File: config.mk
export PLATFORM = ihp-sg13g2
export DESIGN_NAME = sync_fifo_thresh
export DESIGN_NICKNAME = d
export VERILOG_FILES = /design/src/rtl/sync_fifo_thresh.sv
export SDC_FILE = /design/constraint.sdc
export NUM_CORES = 1
export LEC_CHECK = 0
export BUFFER_PORTS_ARGS = -buffer_cell sg13g2_buf_2
export CAP_MARGIN = 0
export CORE_MARGIN = 20
export CORE_UTILIZATION = 59
export CTS_BUF_LIST = sg13g2_buf_16
export CTS_CLUSTER_SIZE = 5
export DETAILED_ROUTE_END_ITERATION = 10
export PLACE_DENSITY = 0.86
export SLEW_MARGIN = 20
export SYNTH_ARGS = -nofsm -noshare
export SYNTH_HDL_FRONTEND = slang
export SYNTH_SLANG_ARGS = --single-unit
export TNS_END_PERCENT = 30
File: constraint.sdc
create_clock -name CLK -period 1.2 [get_ports CLK]
set_input_delay 0.18 -clock CLK [delete_from_list [all_inputs] [get_ports CLK]]
set_output_delay 0.18 -clock CLK [all_outputs]
set_load 0.005 [all_outputs]
File: src/rtl/sync_fifo_thresh.sv
// sync_fifo_thresh
// Single-clock parametrised FIFO with occupancy count, almost-full/almost-empty
// thresholds, one-cycle overflow/underflow error pulses and a synchronous flush.
//
// Optional feature macro: FIFO_FWFT_EN
//    defined     -> first-word-fall-through: RD_DATA shows the head word while
//                   the FIFO is not empty and holds its last value while empty.
//    not defined -> standard mode: RD_DATA is registered and updated on the
//                   edge that accepts a read.
//
// Parameters:
//    width     data word width
//    p_width   pointer width including wrap bit, DEPTH = 2**(p_width-1)
//    AF_LEVEL  ALMOST_FULL when COUNT >= AF_LEVEL
//    AE_LEVEL  ALMOST_EMPTY when COUNT <= AE_LEVEL
//
// Ports:
//    CLK           clock, rising edge
//    RST           asynchronous active-low reset
//    CLR           synchronous flush (priority over W_INC / R_INC)
//    W_INC         write request
//    R_INC         read request
//    WR_DATA       write data
//    RD_DATA       read data
//    FULL, EMPTY, ALMOST_FULL, ALMOST_EMPTY   flags decoded from COUNT
//    COUNT         occupancy 0..DEPTH
//    OVERFLOW      one-cycle pulse after a rejected write
//    UNDERFLOW     one-cycle pulse after a rejected read

module sync_fifo_thresh #(
   parameter int width    = 8,
   parameter int p_width  = 4,
   parameter int AF_LEVEL = 6,
   parameter int AE_LEVEL = 2
) (
   input  logic               CLK,
   input  logic               RST,
   input  logic               CLR,
   input  logic               W_INC,
   input  logic               R_INC,
   input  logic [width-1:0]   WR_DATA,
   output logic [width-1:0]   RD_DATA,
   output logic               FULL,
   output logic               EMPTY,
   output logic               ALMOST_FULL,
   output logic               ALMOST_EMPTY,
   output logic [p_width-1:0] COUNT,
   output logic               OVERFLOW,
   output logic               UNDERFLOW
);

   localparam int DEPTH = 2 ** (p_width - 1);
   localparam int AW    = p_width - 1;

   localparam logic [p_width-1:0] DEPTH_C = p_width'(DEPTH);
   localparam logic [p_width-1:0] AF_C    = p_width'(AF_LEVEL);
   localparam logic [p_width-1:0] AE_C    = p_width'(AE_LEVEL);
   localparam logic [p_width-1:0] ONE_C   = p_width'(1);

   logic [width-1:0]   mem [DEPTH];
   logic [p_width-1:0] wptr;
   logic [p_width-1:0] rptr;
   logic               wr_ok;
   logic               rd_ok;

   // Flags come straight from the registered occupancy so they never glitch
   // relative to COUNT.
   assign FULL         = (COUNT == DEPTH_C);
   assign EMPTY        = (COUNT == '0);
   assign ALMOST_FULL  = (COUNT >= AF_C);
   assign ALMOST_EMPTY = (COUNT <= AE_C);

   // Flush blocks both sides so a flush cycle never moves data or raises errors.
   assign wr_ok = W_INC & ~FULL & ~CLR;
   assign rd_ok = R_INC & ~EMPTY & ~CLR;

   // Storage array; left unreset since pointers and COUNT define what is valid.
   always_ff @(posedge CLK) begin
      if (wr_ok) begin
         mem[wptr[AW-1:0]] <= WR_DATA;
      end
   end

   // Pointers carry an extra wrap bit and simply roll over at 2*DEPTH.
   // COUNT tracks occupancy directly rather than being derived from pointers.
   always_ff @(posedge CLK or negedge RST) begin
      if (!RST) begin
         wptr  <= '0;
         rptr  <= '0;
         COUNT <= '0;
      end else if (CLR) begin
         wptr  <= '0;
         rptr  <= '0;
         COUNT <= '0;
      end else begin
         if (wr_ok) begin
            wptr <= wptr + ONE_C;
         end
         if (rd_ok) begin
            rptr <= rptr + ONE_C;
         end
         unique case ({wr_ok, rd_ok})
            2'b10:   COUNT <= COUNT + ONE_C;
            2'b01:   COUNT <= COUNT - ONE_C;
            default: COUNT <= COUNT;
         endcase
      end
   end

   // Error pulses reflect rejected requests on the previous edge; a flush
   // cycle suppresses them.
   always_ff @(posedge CLK or negedge RST) begin
      if (!RST) begin
         OVERFLOW  <= 1'b0;
         UNDERFLOW <= 1'b0;
      end else begin
         OVERFLOW  <= W_INC & FULL & ~CLR;
         UNDERFLOW <= R_INC & EMPTY & ~CLR;
      end
   end

`ifdef FIFO_FWFT_EN
   logic [width-1:0] hold_data;

   // hold_data tracks whatever was last on the output while non-empty, so the
   // output keeps its last value once the FIFO drains or is flushed.
   always_ff @(posedge CLK or negedge RST) begin
      if (!RST) begin
         hold_data <= '0;
      end else if (!EMPTY) begin
         hold_data <= mem[rptr[AW-1:0]];
      end
   end

   assign RD_DATA = EMPTY ? hold_data : mem[rptr[AW-1:0]];
`else
   // Registered read port: the popped word appears after the accepting edge
   // and holds until the next accepted read.
   always_ff @(posedge CLK or negedge RST) begin
      if (!RST) begin
         RD_DATA <= '0;
      end else if (rd_ok) begin
         RD_DATA <= mem[rptr[AW-1:0]];
      end
   end
`endif

endmodule

==> flow_summary.json, run 1 <==
{
  "worstMarginPinSlew_ps": 244.2,
  "maxSlewHeadroom_pct": 90.26,
  "grt_antenna_before_repair": 0,
  "worstSetupPathType": "flip-flop to flip-flop",
  "clock_path_buffers": 2,
  "critPathRequiredTime_ps": 1290,
  "ys_warn_count": 1,
  "placed_cell_area_sq_um": 7987,
  "globalRouteTotalUtil_pct": 7.841,
  "critPathArrivalTime_ps": 1240,
  "fill_cells": 413,
  "cts_tree": "done",
  "power_switching_uw": 1701,
  "synth_top_area_cell": "dfrbpq_1",
  "die_y_microns": 149.7,
  "globalRouteOverflowTotal": 0,
  "metal2_length_microns": 6611,
  "violations": "max-fanout violations",
  "final_util_pct": 76.52,
  "multi_input_area_sq_um": 2791,
  "final_area_sq_um": 8863,
  "hp-class": "primary input to flip-flop",
  "drv_fanout": 1,
  "endpoint_kind": "flip-flop",
  "place.gp.congestion": 0.4702,
  "clock-skew-final_ps": 7.125,
  "drive_gt1_share_pct": 17.40,
  "num_tap_cells": 0,
  "pwr-share-clk_pct": 33.1,
  "power_per_cell_area_nw_per_um2": 1011,
  "drt-initial-drc-count": 127,
  "ios": 31,
  "wl_microns": 12200,
  "fmax_mhz": 868.2,
  "dp_slack_ps": -43.19,
  "leakage_uw": 0.2478,
  "core-area_sq_um": 11580,
  "p_int_uw": 7263,
  "status": "finished with violations",
  "path_clk_slew_ps": 20,
  "rows": 28,
  "num-nets-final": 434,
  "final.setup.worst_slack_ps": 48.24,
  "worst_path_largest_cell_delay_ps": 210,
  "diodes": 0,
  "synth_area_leaders": "dfrbpq_1 (58%), mux2_1 (16%), mux4_1 (8.6%), a21oi_1 (2.3%), nor2_1 (2.3%)",
  "ys.flop_type": "dfrbpq_1",
  "metal3_length_microns": 5064,
  "cp_cell_sequence": "nor3_2 > a21oi_2 > and2_2 > nand3_1 > buf_2 > mux2_1",
  "yosysSeqAreaShare_pct": 57.99,
  "cap_violations": 0,
  "ys_seq_elements": 84,
  "min_path_cells": 3,
  "cts_buffers": 17,
  "syn2layout_area_growth_pct": 24.90,
  "synthCells": 288,
  "min_period_ps": 1152,
  "drt_first_pass_iters": 4,
  "insertion_delay_ps": 210,
  "fin_tns_setup_ps": 0,
  "cts.sinks": 84,
  "slew_violations": 0,
  "initial_core_util_pct": 61.26,
  "dieArea_sq_um": 22400,
  "reg2regPathDepth": 6,
  "via_per_inst": 6.084,
  "route.metal4.wl_microns": 510,
  "grt_max_degree": 17,
  "synth.avg_cell_area_sq_um": 24.64,
  "syn_area_sq_um": 7096,
  "setup_viol": 0,
  "clockRootBuffer": "buf_16",
  "die_x_microns": 149.7,
  "seqPwrFrac_pct": 51.6,
  "ant_nets": 0,
  "hold_viol": 0,
  "yosysTopAreaCellShare_pct": 57.99,
  "worstSetupStartpointType": "flip-flop",
  "vdd_ir_drop_max_mv": 6.208,
  "hpwl_microns": 8375,
  "share_comb_of_total_power_pct": 15.4,
  "hold_ws_ps": 179.0,
  "grt_pass1_vias": 2773,
  "regArea_sq_um": 4115,
  "vias": 2622,
  "rsz0062_at_grt": "true",
  "wl_per_cell_microns": 28.30,
  "cpMaxStageDelayCell": "dfrbpq_1",
  "cp_max_fo": 5,
  "ys_types": 29,
  "route.detailed.drc": 0,
  "port_buffers": 30,
  "grt_pass1_wl_microns": 19180,
  "period_share_pct": 95.98,
  "h-tree-depth": 4,
  "p_sw_share_pct": 18.98,
  "top_layer": "Metal5"
}
through the flow:
| stage | power [uW] | instances |
|---|---|---|
| final | 8965 | 431 |
| after global routing | 9289 | 431 |
| after CTS | 9004 | 430 |
| after detailed placement | 5984 | 401 |
| after global placement | 5933 | 401 |
| after floorplan | 5516 | 351 |
layout make-up:
type	count	area share, %
tie	64	5.241
clock inverter	12	0.7370
sequential	84	46.43
multi-input combinational	182	31.48
clock buffer	17	8.700
timing repair buffer	66	7.021
inverter	6	0.3889
power by group through the flow:
stage	logic, uW	clock network, uW	registers, uW
CTS	1380	3000	4630
floorplan	924	0	4590
global route	1530	3100	4660
global placement	1300	0	4630
detailed placement	1340	0	4650
finish	1380	2960	4620
sequential cells by signal, indices dropped and copies added (netlist names):
signal	cells
mem	64
RD_DATA	8
COUNT	4
rptr	3
wptr	3
OVERFLOW	1
UNDERFLOW	1
worst max-delay path: cells and delay by family (launching register included):
kind,cells,cell delay (ps)
and+or+nand+nor,3,390
muxes,1,140
DFF,1,210
buffers and inverters,1,160
AOI/OAI and AO/OA,1,120
timing repair:
action                     in CTS  in global routing
setup buffers                   0                  1
gates resized for setup         0                  9
hold buffers                    0                  0
setup endpoints to repair       0                 32
synth_stat cells, types with 2 or more instances:
cell      count
buf_1         4
nor3_1        5
mux4_1       16
nand2_1       4
inv_1         6
nand3_1       7
xor2_1        3
o21ai_1       3
buf_8         2
and2_1        2
buf_2         8
dfrbpq_1     84
nor2b_1      12
nor2_1       22
mux2_1       64
nor3_2        4
nand2b_1      2
nand2b_2      2
a21o_1        2
nor4_1        3
a22oi_1       3
xnor2_1       6
a21oi_1      18
metal layers:
| metal | vias to the layer above | global-route usage (%) |
|---|---|---|
| Metal5 | - | 0 |
| Metal4 | 3 | 0.1674 |
| Metal3 | 72 | 11.33 |
| Metal2 | 1205 | 21.09 |
| Metal1 | 1342 | - |
kinds of logic after synthesis:
group	after synthesis	synth area share (%)
AOI/OAI and AO/OA	27	3.706
xor gates and xnor gates	9	1.841
buffers and inverters	21	2.761
DFF	84	57.99
muxes	80	24.96
other	1	0.1023
and+or+nand+nor	66	8.642
path summary, 6_finish.rpt:
path	start	endpoint	slack (ps)
worst max-delay path	COUNT[1]	mem[6][1]	50
worst min-delay path	W_INC	OVERFLOW	180
worst max register to register	COUNT[1]	mem[6][1]	50
worst min register to register	RD_DATA[4]	RD_DATA[4]	300
max in group asynchronous	RST	RD_DATA[4]	680
min in group asynchronous	RST	COUNT[3]	220
cell usage in the layout, fill, tap and decap left out, drive strengths merged:
master	instances
xor2	3
buf	83
a21oi	19
mux4	16
nand2	4
nand3	7
o21ai	3
tiehi	64
mux2	64
dfrbpq	84
nor3	9
inv	18
nor4	4
nand4	1
xnor2	6
and2	2
nor2b	12
a22oi	3
nor2	23
a21o	2
nand2b	4
(Power assumes the default switching activity.)
==> run 2: changes to the inputs <==
--- a/config.mk
+++ b/config.mk
@@ -5,6 +5,8 @@
 export SDC_FILE = /design/constraint.sdc
 export NUM_CORES = 1
 export LEC_CHECK = 0
+export ABC_AREA = 1
+export ABC_CLOCK_PERIOD_IN_PS = 1200
 export BUFFER_PORTS_ARGS = -buffer_cell sg13g2_buf_2
 export CAP_MARGIN = 0
 export CORE_MARGIN = 20
@@ -12,7 +14,7 @@
 export CTS_BUF_LIST = sg13g2_buf_16
 export CTS_CLUSTER_SIZE = 5
 export DETAILED_ROUTE_END_ITERATION = 10
-export PLACE_DENSITY = 0.86
+export PLACE_DENSITY = 0.85
 export SLEW_MARGIN = 20
 export SYNTH_ARGS = -nofsm -noshare
 export SYNTH_HDL_FRONTEND = slang
==> flow_summary.json, run 2 <==
{
  "clock_path_buffers": 2,
  "cts_tree": "done",
  "via_per_inst": 5.851,
  "wl_per_cell_microns": 23.48,
  "yosysTopAreaCellShare_pct": 56.77,
  "layout_commonest_cell": "o21ai_1",
  "reg2regPathDepth": 12,
  "synth_area_leaders": "dfrbpq_1 (57%), o21ai_1 (11%), nand2_1 (8.5%), inv_1 (2.6%), mux2_1 (2.5%)",
  "ys_seq_elements": 84,
  "clockRootBuffer": "buf_16",
  "h-tree-depth": 4,
  "synth.avg_cell_area_sq_um": 16.51,
  "grt_antenna_before_repair": 0,
  "num_tap_cells": 0,
  "hold_viol": 0,
  "rsz0062_at_grt": "true",
  "worstMarginPinSlew_ps": 280.6,
  "wl_microns": 13730,
  "setup_viol": 0,
  "drv_fanout": 1,
  "violations": "max-fanout violations",
  "synth_common_cells": "o21ai_1 (89), nand2_1 (85), dfrbpq_1 (84)",
  "min_to": "UNDERFLOW",
  "largest_register_ffs": 64,
  "drt_first_pass_iters": 4,
  "drive_gt1_share_pct": 16.24,
  "r2r_start": "COUNT[3]",
  "period_share_pct": 97.86,
  "cap_violations": 0,
  "die_y_microns": 150.8,
  "min_from": "R_INC",
  "dieArea_sq_um": 22750,
  "metal2_length_microns": 7386,
  "core-area_sq_um": 11680,
  "grt_max_degree": 17,
  "final_area_sq_um": 8998,
  "min_period_ps": 1174,
  "vias": 3423,
  "reg2reg_slack_ps": 30,
  "syn2layout_area_growth_pct": 24.13,
  "path_clk_slew_ps": 20,
  "cpMaxStageDelayCell": "dfrbpq_2",
  "cts_buffers": 17,
  "clock-skew-final_ps": 5.959,
  "worstSetupStartpointType": "flip-flop",
  "hpwl_microns": 9895,
  "yosysSeqAreaShare_pct": 56.77,
  "leakage_uw": 0.2316,
  "ant_nets": 0,
  "slew_violations": 0,
  "status": "finished with violations",
  "ys_types": 27,
  "ios": 31,
  "ys.flop_type": "dfrbpq_1",
  "ys_warn_count": 1,
  "globalRouteTotalUtil_pct": 8.626,
  "drt-initial-drc-count": 201,
  "num-nets-final": 588,
  "place.gp.congestion": 0.4859,
  "grt_pass1_wl_microns": 21790,
  "rows": 28,
  "die_x_microns": 150.8,
  "grt_pass1_vias": 3395,
  "final_cell_mix": "o21ai_1 (89), nand2_1 (85), dfrbpq_1 (83), tiehi (64), buf_2 (50)",
  "synth_top_area_cell": "dfrbpq_1",
  "cp_max_fo": 6,
  "worst_path_largest_cell_delay_ps": 230,
  "syn_area_sq_um": 7249,
  "cts.sinks": 84,
  "route.metal4.wl_microns": 507,
  "diodes": 0,
  "hp-class": "primary input to flip-flop",
  "fmax_mhz": 851.6,
  "initial_core_util_pct": 62.03,
  "port_buffers": 30,
  "insertion_delay_ps": 210,
  "route.detailed.drc": 0,
  "vdd_ir_drop_max_mv": 15.22,
  "critPathArrivalTime_ps": 1270,
  "endpoint_kind": "flip-flop",
  "cp_cell_sequence": "inv_2 > nor2_1 > nand2_2 > nand2_2 > nand2_2 > nor2_2 > a21oi_2 > nor2b_2 > nor3_1 > nor2b_1 > nand2_1 > nand2_1",
  "globalRouteOverflowTotal": 0,
  "metal3_length_microns": 5806,
  "min_path_cells": 3,
  "critPathRequiredTime_ps": 1290,
  "synthCells": 439,
  "power_per_cell_area_nw_per_um2": 1148,
  "final_util_pct": 77.00,
  "critPathMostFrequentCell": "nand2_2",
  "placed_cell_area_sq_um": 8078,
  "maxSlewHeadroom_pct": 88.81,
  "rr_endpoint": "COUNT[3]",
  "worstSetupPathType": "flip-flop to flip-flop",
  "synth.most_common_cell": "o21ai_1"
}
## run 2: layer usage
| layer | up-vias | share of wire, % | GRT usage (%) |
|---|---|---|---|
| Metal1 | 1747 | - | - |
| Metal2 | 1546 | 54 | 22.16 |
| Metal3 | 119 | 42 | 13.22 |
| Metal4 | 11 | 3.7 | 0.1644 |
| Metal5 | - | 0.23 | 0 |
## run 2: worst max path at each step
stage,to,depth (start not counted),startpoint
floorplan,COUNT[3],12,COUNT[3]
global placement,mem[6][2],7,CLR
detailed placement,mem[6][5],7,CLR
CTS,mem[6][2],10,COUNT[3]
global route,COUNT[3],12,COUNT[3]
finish,COUNT[3],12,COUNT[3]
## run 2: worst max-delay path, delay by kind of cell (launching register included)
family	cells	cell delay, ps
flops	1	230
buf+inv	1	40
simple gates	10	720
compound gates	1	50
## run 2: logic make-up after synthesis
| group | Yosys count | synth area share, % |
|---|---|---|
| buf+inv | 60 | 5.907 |
| xor+xnor | 1 | 0.2003 |
| flops | 84 | 56.77 |
| simple gates | 160 | 18.12 |
| mux | 10 | 2.503 |
| other cells | 1 | 0.1001 |
| compound gates | 123 | 16.39 |
## run 2: final cells by class
type                       count  area [sq um]
clock buffer                  17         771.1
tie                           64         464.5
inverter                      39         225.0
timing repair buffer          75         656.8
multi-input combinational    294          2698
sequential                    84          4117
clock inverter                12         65.32
fill                         478          2687
## run 2: timing repair
action	4_1_cts	5_1_grt
setup buffers	2	3
pin swaps	1	2
hold buffers	0	0
gates cloned	0	0
gates resized for setup	1	17
setup endpoints to repair	8	57
## run 2: where the power goes
part	internal, uW	switching [uW]	total, uW
logic	860	1170	2030
clock network	2070	894	2970
registers	5000	334	5340
## run 2: stage by stage
stage / hold slack (ps) / setup TNS, ps / total power (uW) / worst slack, ps / cells
global route: 153.8 / -351.0 / 10760 / -89.42 / 585
global placement: 277.4 / 0 / 7166 / 13.52 / 551
floorplan: 235.8 / 0 / 6571 / 164.2 / 502
CTS: 135.9 / 0 / 10310 / 0.8092 / 582
detailed placement: 281.4 / -23.07 / 7291 / -15.74 / 551
finish: 157.8 / 0 / 10330 / 25.73 / 585
==> run 3: changes to the inputs <==
--- a/config.mk
+++ b/config.mk
@@ -6,16 +6,16 @@
 export NUM_CORES = 1
 export LEC_CHECK = 0
 export ABC_AREA = 1
-export ABC_CLOCK_PERIOD_IN_PS = 1200
+export ABC_CLOCK_PERIOD_IN_PS = 1000
 export BUFFER_PORTS_ARGS = -buffer_cell sg13g2_buf_2
 export CAP_MARGIN = 0
 export CORE_MARGIN = 20
-export CORE_UTILIZATION = 59
+export CORE_UTILIZATION = 53
 export CTS_BUF_LIST = sg13g2_buf_16
 export CTS_CLUSTER_SIZE = 5
 export DETAILED_ROUTE_END_ITERATION = 10
-export PLACE_DENSITY = 0.85
-export SLEW_MARGIN = 20
+export MAX_ROUTING_LAYER = Metal4
+export PLACE_DENSITY = 0.81
 export SYNTH_ARGS = -nofsm -noshare
 export SYNTH_HDL_FRONTEND = slang
 export SYNTH_SLANG_ARGS = --single-unit
==> constraint.sdc (replaced) <==
create_clock -name CLK -period 1 [get_ports CLK]
set_input_delay 0.15 -clock CLK [delete_from_list [all_inputs] [get_ports CLK]]
set_output_delay 0.15 -clock CLK [all_outputs]
set_load 0.005 [all_outputs]
==> flow_summary.json, run 3 (synthesized netlist as in run 2, its figures left out) <==
{
  "status": "finished with violations",
  "violations": "max-fanout violations, negative setup slack",
  "fin_cells": 624,
  "worstMarginPinSlew_ps": 267.2,
  "hold_viol": 0,
  "num_tap_cells": 0,
  "vias": 3602,
  "grt_antenna_before_repair": 0,
  "clock-skew-final_ps": 6.703,
  "p_sw_share_pct": 23.46,
  "core-area_sq_um": 13230,
  "hp-class": "primary input to async pin",
  "ant_nets": 0,
  "ios": 31,
  "worstSetupStartpointType": "flip-flop",
  "largest_register_ffs": 64,
  "globalRouteTotalUtil_pct": 11.42,
  "metal3_length_microns": 6222,
  "seqPwrFrac_pct": 50.2,
  "critPathBufInv": 4,
  "rows": 30,
  "fmax_mhz": 921.8,
  "drv_fanout": 1,
  "reg2reg_slack_ps": -80,
  "rsz0062_at_grt": "true",
  "min_period_ps": 1085,
  "cp_max_fo": 3,
  "layout_commonest_cell": "o21ai_1",
  "cp_cell_sequence": "inv_2 > nor2_2 > nand2_2 > nand2_2 > buf_4 > nor2_2 > buf_2 > nand2b_2 > buf_2 > o21ai_1",
  "cts_buffers": 17,
  "metal2_length_microns": 7841,
  "diodes": 0,
  "pwr-share-clk_pct": 27.9,
  "final_util_pct": 73.76,
  "place.gp.congestion": 0.5978,
  "ctsHoldBuffers": 0,
  "hpwl_microns": 10400,
  "dp_slack_ps": -88.49,
  "insertion_delay_ps": 210,
  "share_comb_of_total_power_pct": 21.9,
  "via_per_inst": 5.772,
  "critPathArrivalTime_ps": 1160,
  "wl_microns": 14700,
  "h-tree-depth": 4,
  "worst_path_largest_cell_delay_ps": 190,
  "endpoint_kind": "flip-flop",
  "dpl.cell_count": 586,
  "drt-initial-drc-count": 251,
  "clock_path_buffers": 2,
  "fill_cells": 547,
  "cts.sinks": 84,
  "maxSlewHeadroom_pct": 89.35,
  "globalRouteOverflowTotal": 0,
  "slew_violations": 0,
  "cpMaxStageDelayCell": "dfrbpq_2",
  "clockRootBuffer": "buf_16",
  "drt_first_pass_iters": 4,
  "worstSetupPathType": "flip-flop to flip-flop",
  "critPathRequiredTime_ps": 1070,
  "die_y_microns": 156.9,
  "route.detailed.drc": 0,
  "setup_viol": 59,
  "dieArea_sq_um": 24630,
  "cp_top_family": "buffers and inverters",
  "leakage_uw": 0.3004,
  "drive_gt1_share_pct": 21.63,
  "grt_pass1_vias": 3511,
  "top_layer": "Metal4",
  "num-nets-final": 627,
  "initial_core_util_pct": 54.80,
  "route.metal4.wl_microns": 634,
  "power_per_cell_area_nw_per_um2": 1315,
  "syn2layout_area_growth_pct": 34.59,
  "port_buffers": 30,
  "power_switching_uw": 3010,
  "die_x_microns": 156.9,
  "grt_pass1_wl_microns": 22580,
  "final.setup.worst_slack_ps": -84.87,
  "final_cell_mix": "o21ai_1 (89), dfrbpq_1 (79), nand2_1 (78), tiehi (64), inv_1 (43)",
  "grt_max_degree": 17,
  "p_int_uw": 9822,
  "path_clk_slew_ps": 20,
  "period_share_pct": 108.5,
  "cts_tree": "done",
  "p_total_uw": 12830,
  "wl_per_cell_microns": 23.55,
  "vdd_ir_drop_max_mv": 36.10,
  "cap_violations": 0
}
## run 3: worst reg2reg max path, stage delays in order, from the launching register on
cell      delay, ps
dfrbpq_2        190
inv_2            40
nor2_2           30
nand2_2          30
nand2_2          60
buf_4            90
nor2_2           70
buf_2           110
nand2b_2        110
buf_2           120
o21ai_1          90
## run 3: per-stage QoR
| stage | instance area (sq um) | hold slack (ps) | setup TNS (ps) |
|---|---|---|---|
| global route | 9756 | 126.9 | -7605 |
| CTS | 9533 | 132.7 | -642.7 |
| detailed placement | 8578 | 280.9 | -2211 |
| finish | 9756 | 144.8 | -2035 |
| floorplan | 7713 | 205.8 | 0 |
| global placement | 8578 | 275.4 | -527.6 |
## run 3: path summary, 6_finish.rpt
kind | start | endpoint | cells after the start
setup / recovery | COUNT[3] | mem[3][0] | 10
hold / removal | RST | UNDERFLOW | 1
setup reg to reg | COUNT[3] | mem[3][0] | 10
hold reg to reg | mem[0][7] | mem[0][7] | 2
max in group asynchronous | RST | RD_DATA[7] | 2
min in group CLK | CLR | OVERFLOW | 3
## run 3: repair_timing
item	CTS	global route
endpoints found under the setup margin	48	73
pin swaps	11	15
setup buffers	6	3
resized for setup	19	31
## run 3: area by class of cell
cell class | instances | area (sq um) | area share [%]
multi-input cells | 294 | 2752 | 28.21
flip-flops and latches | 84 | 4124 | 42.27
clock inverters | 12 | 65.32 | 0.6695
clock buffers | 17 | 771.1 | 7.904
repair buffers | 114 | 1348 | 13.82
tie cells | 64 | 464.5 | 4.761
inverters | 39 | 230.4 | 2.362
## run 3: power groups by stage
stage	combinational [uW]	clock (uW)	sequential, uW
final	2810	3580	6440
after global routing	3110	3740	6510
after CTS	2650	3610	6420
after detailed placement	2520	0	6440
after global placement	2400	0	6400
after floorplan	1570	0	6320
## run 3: routing by layer
layer	up-vias	GRT usage, %
Metal5	-	-
Metal4	0	0
Metal3	98	12.17
Metal2	1670	21.87
Metal1	1834	-
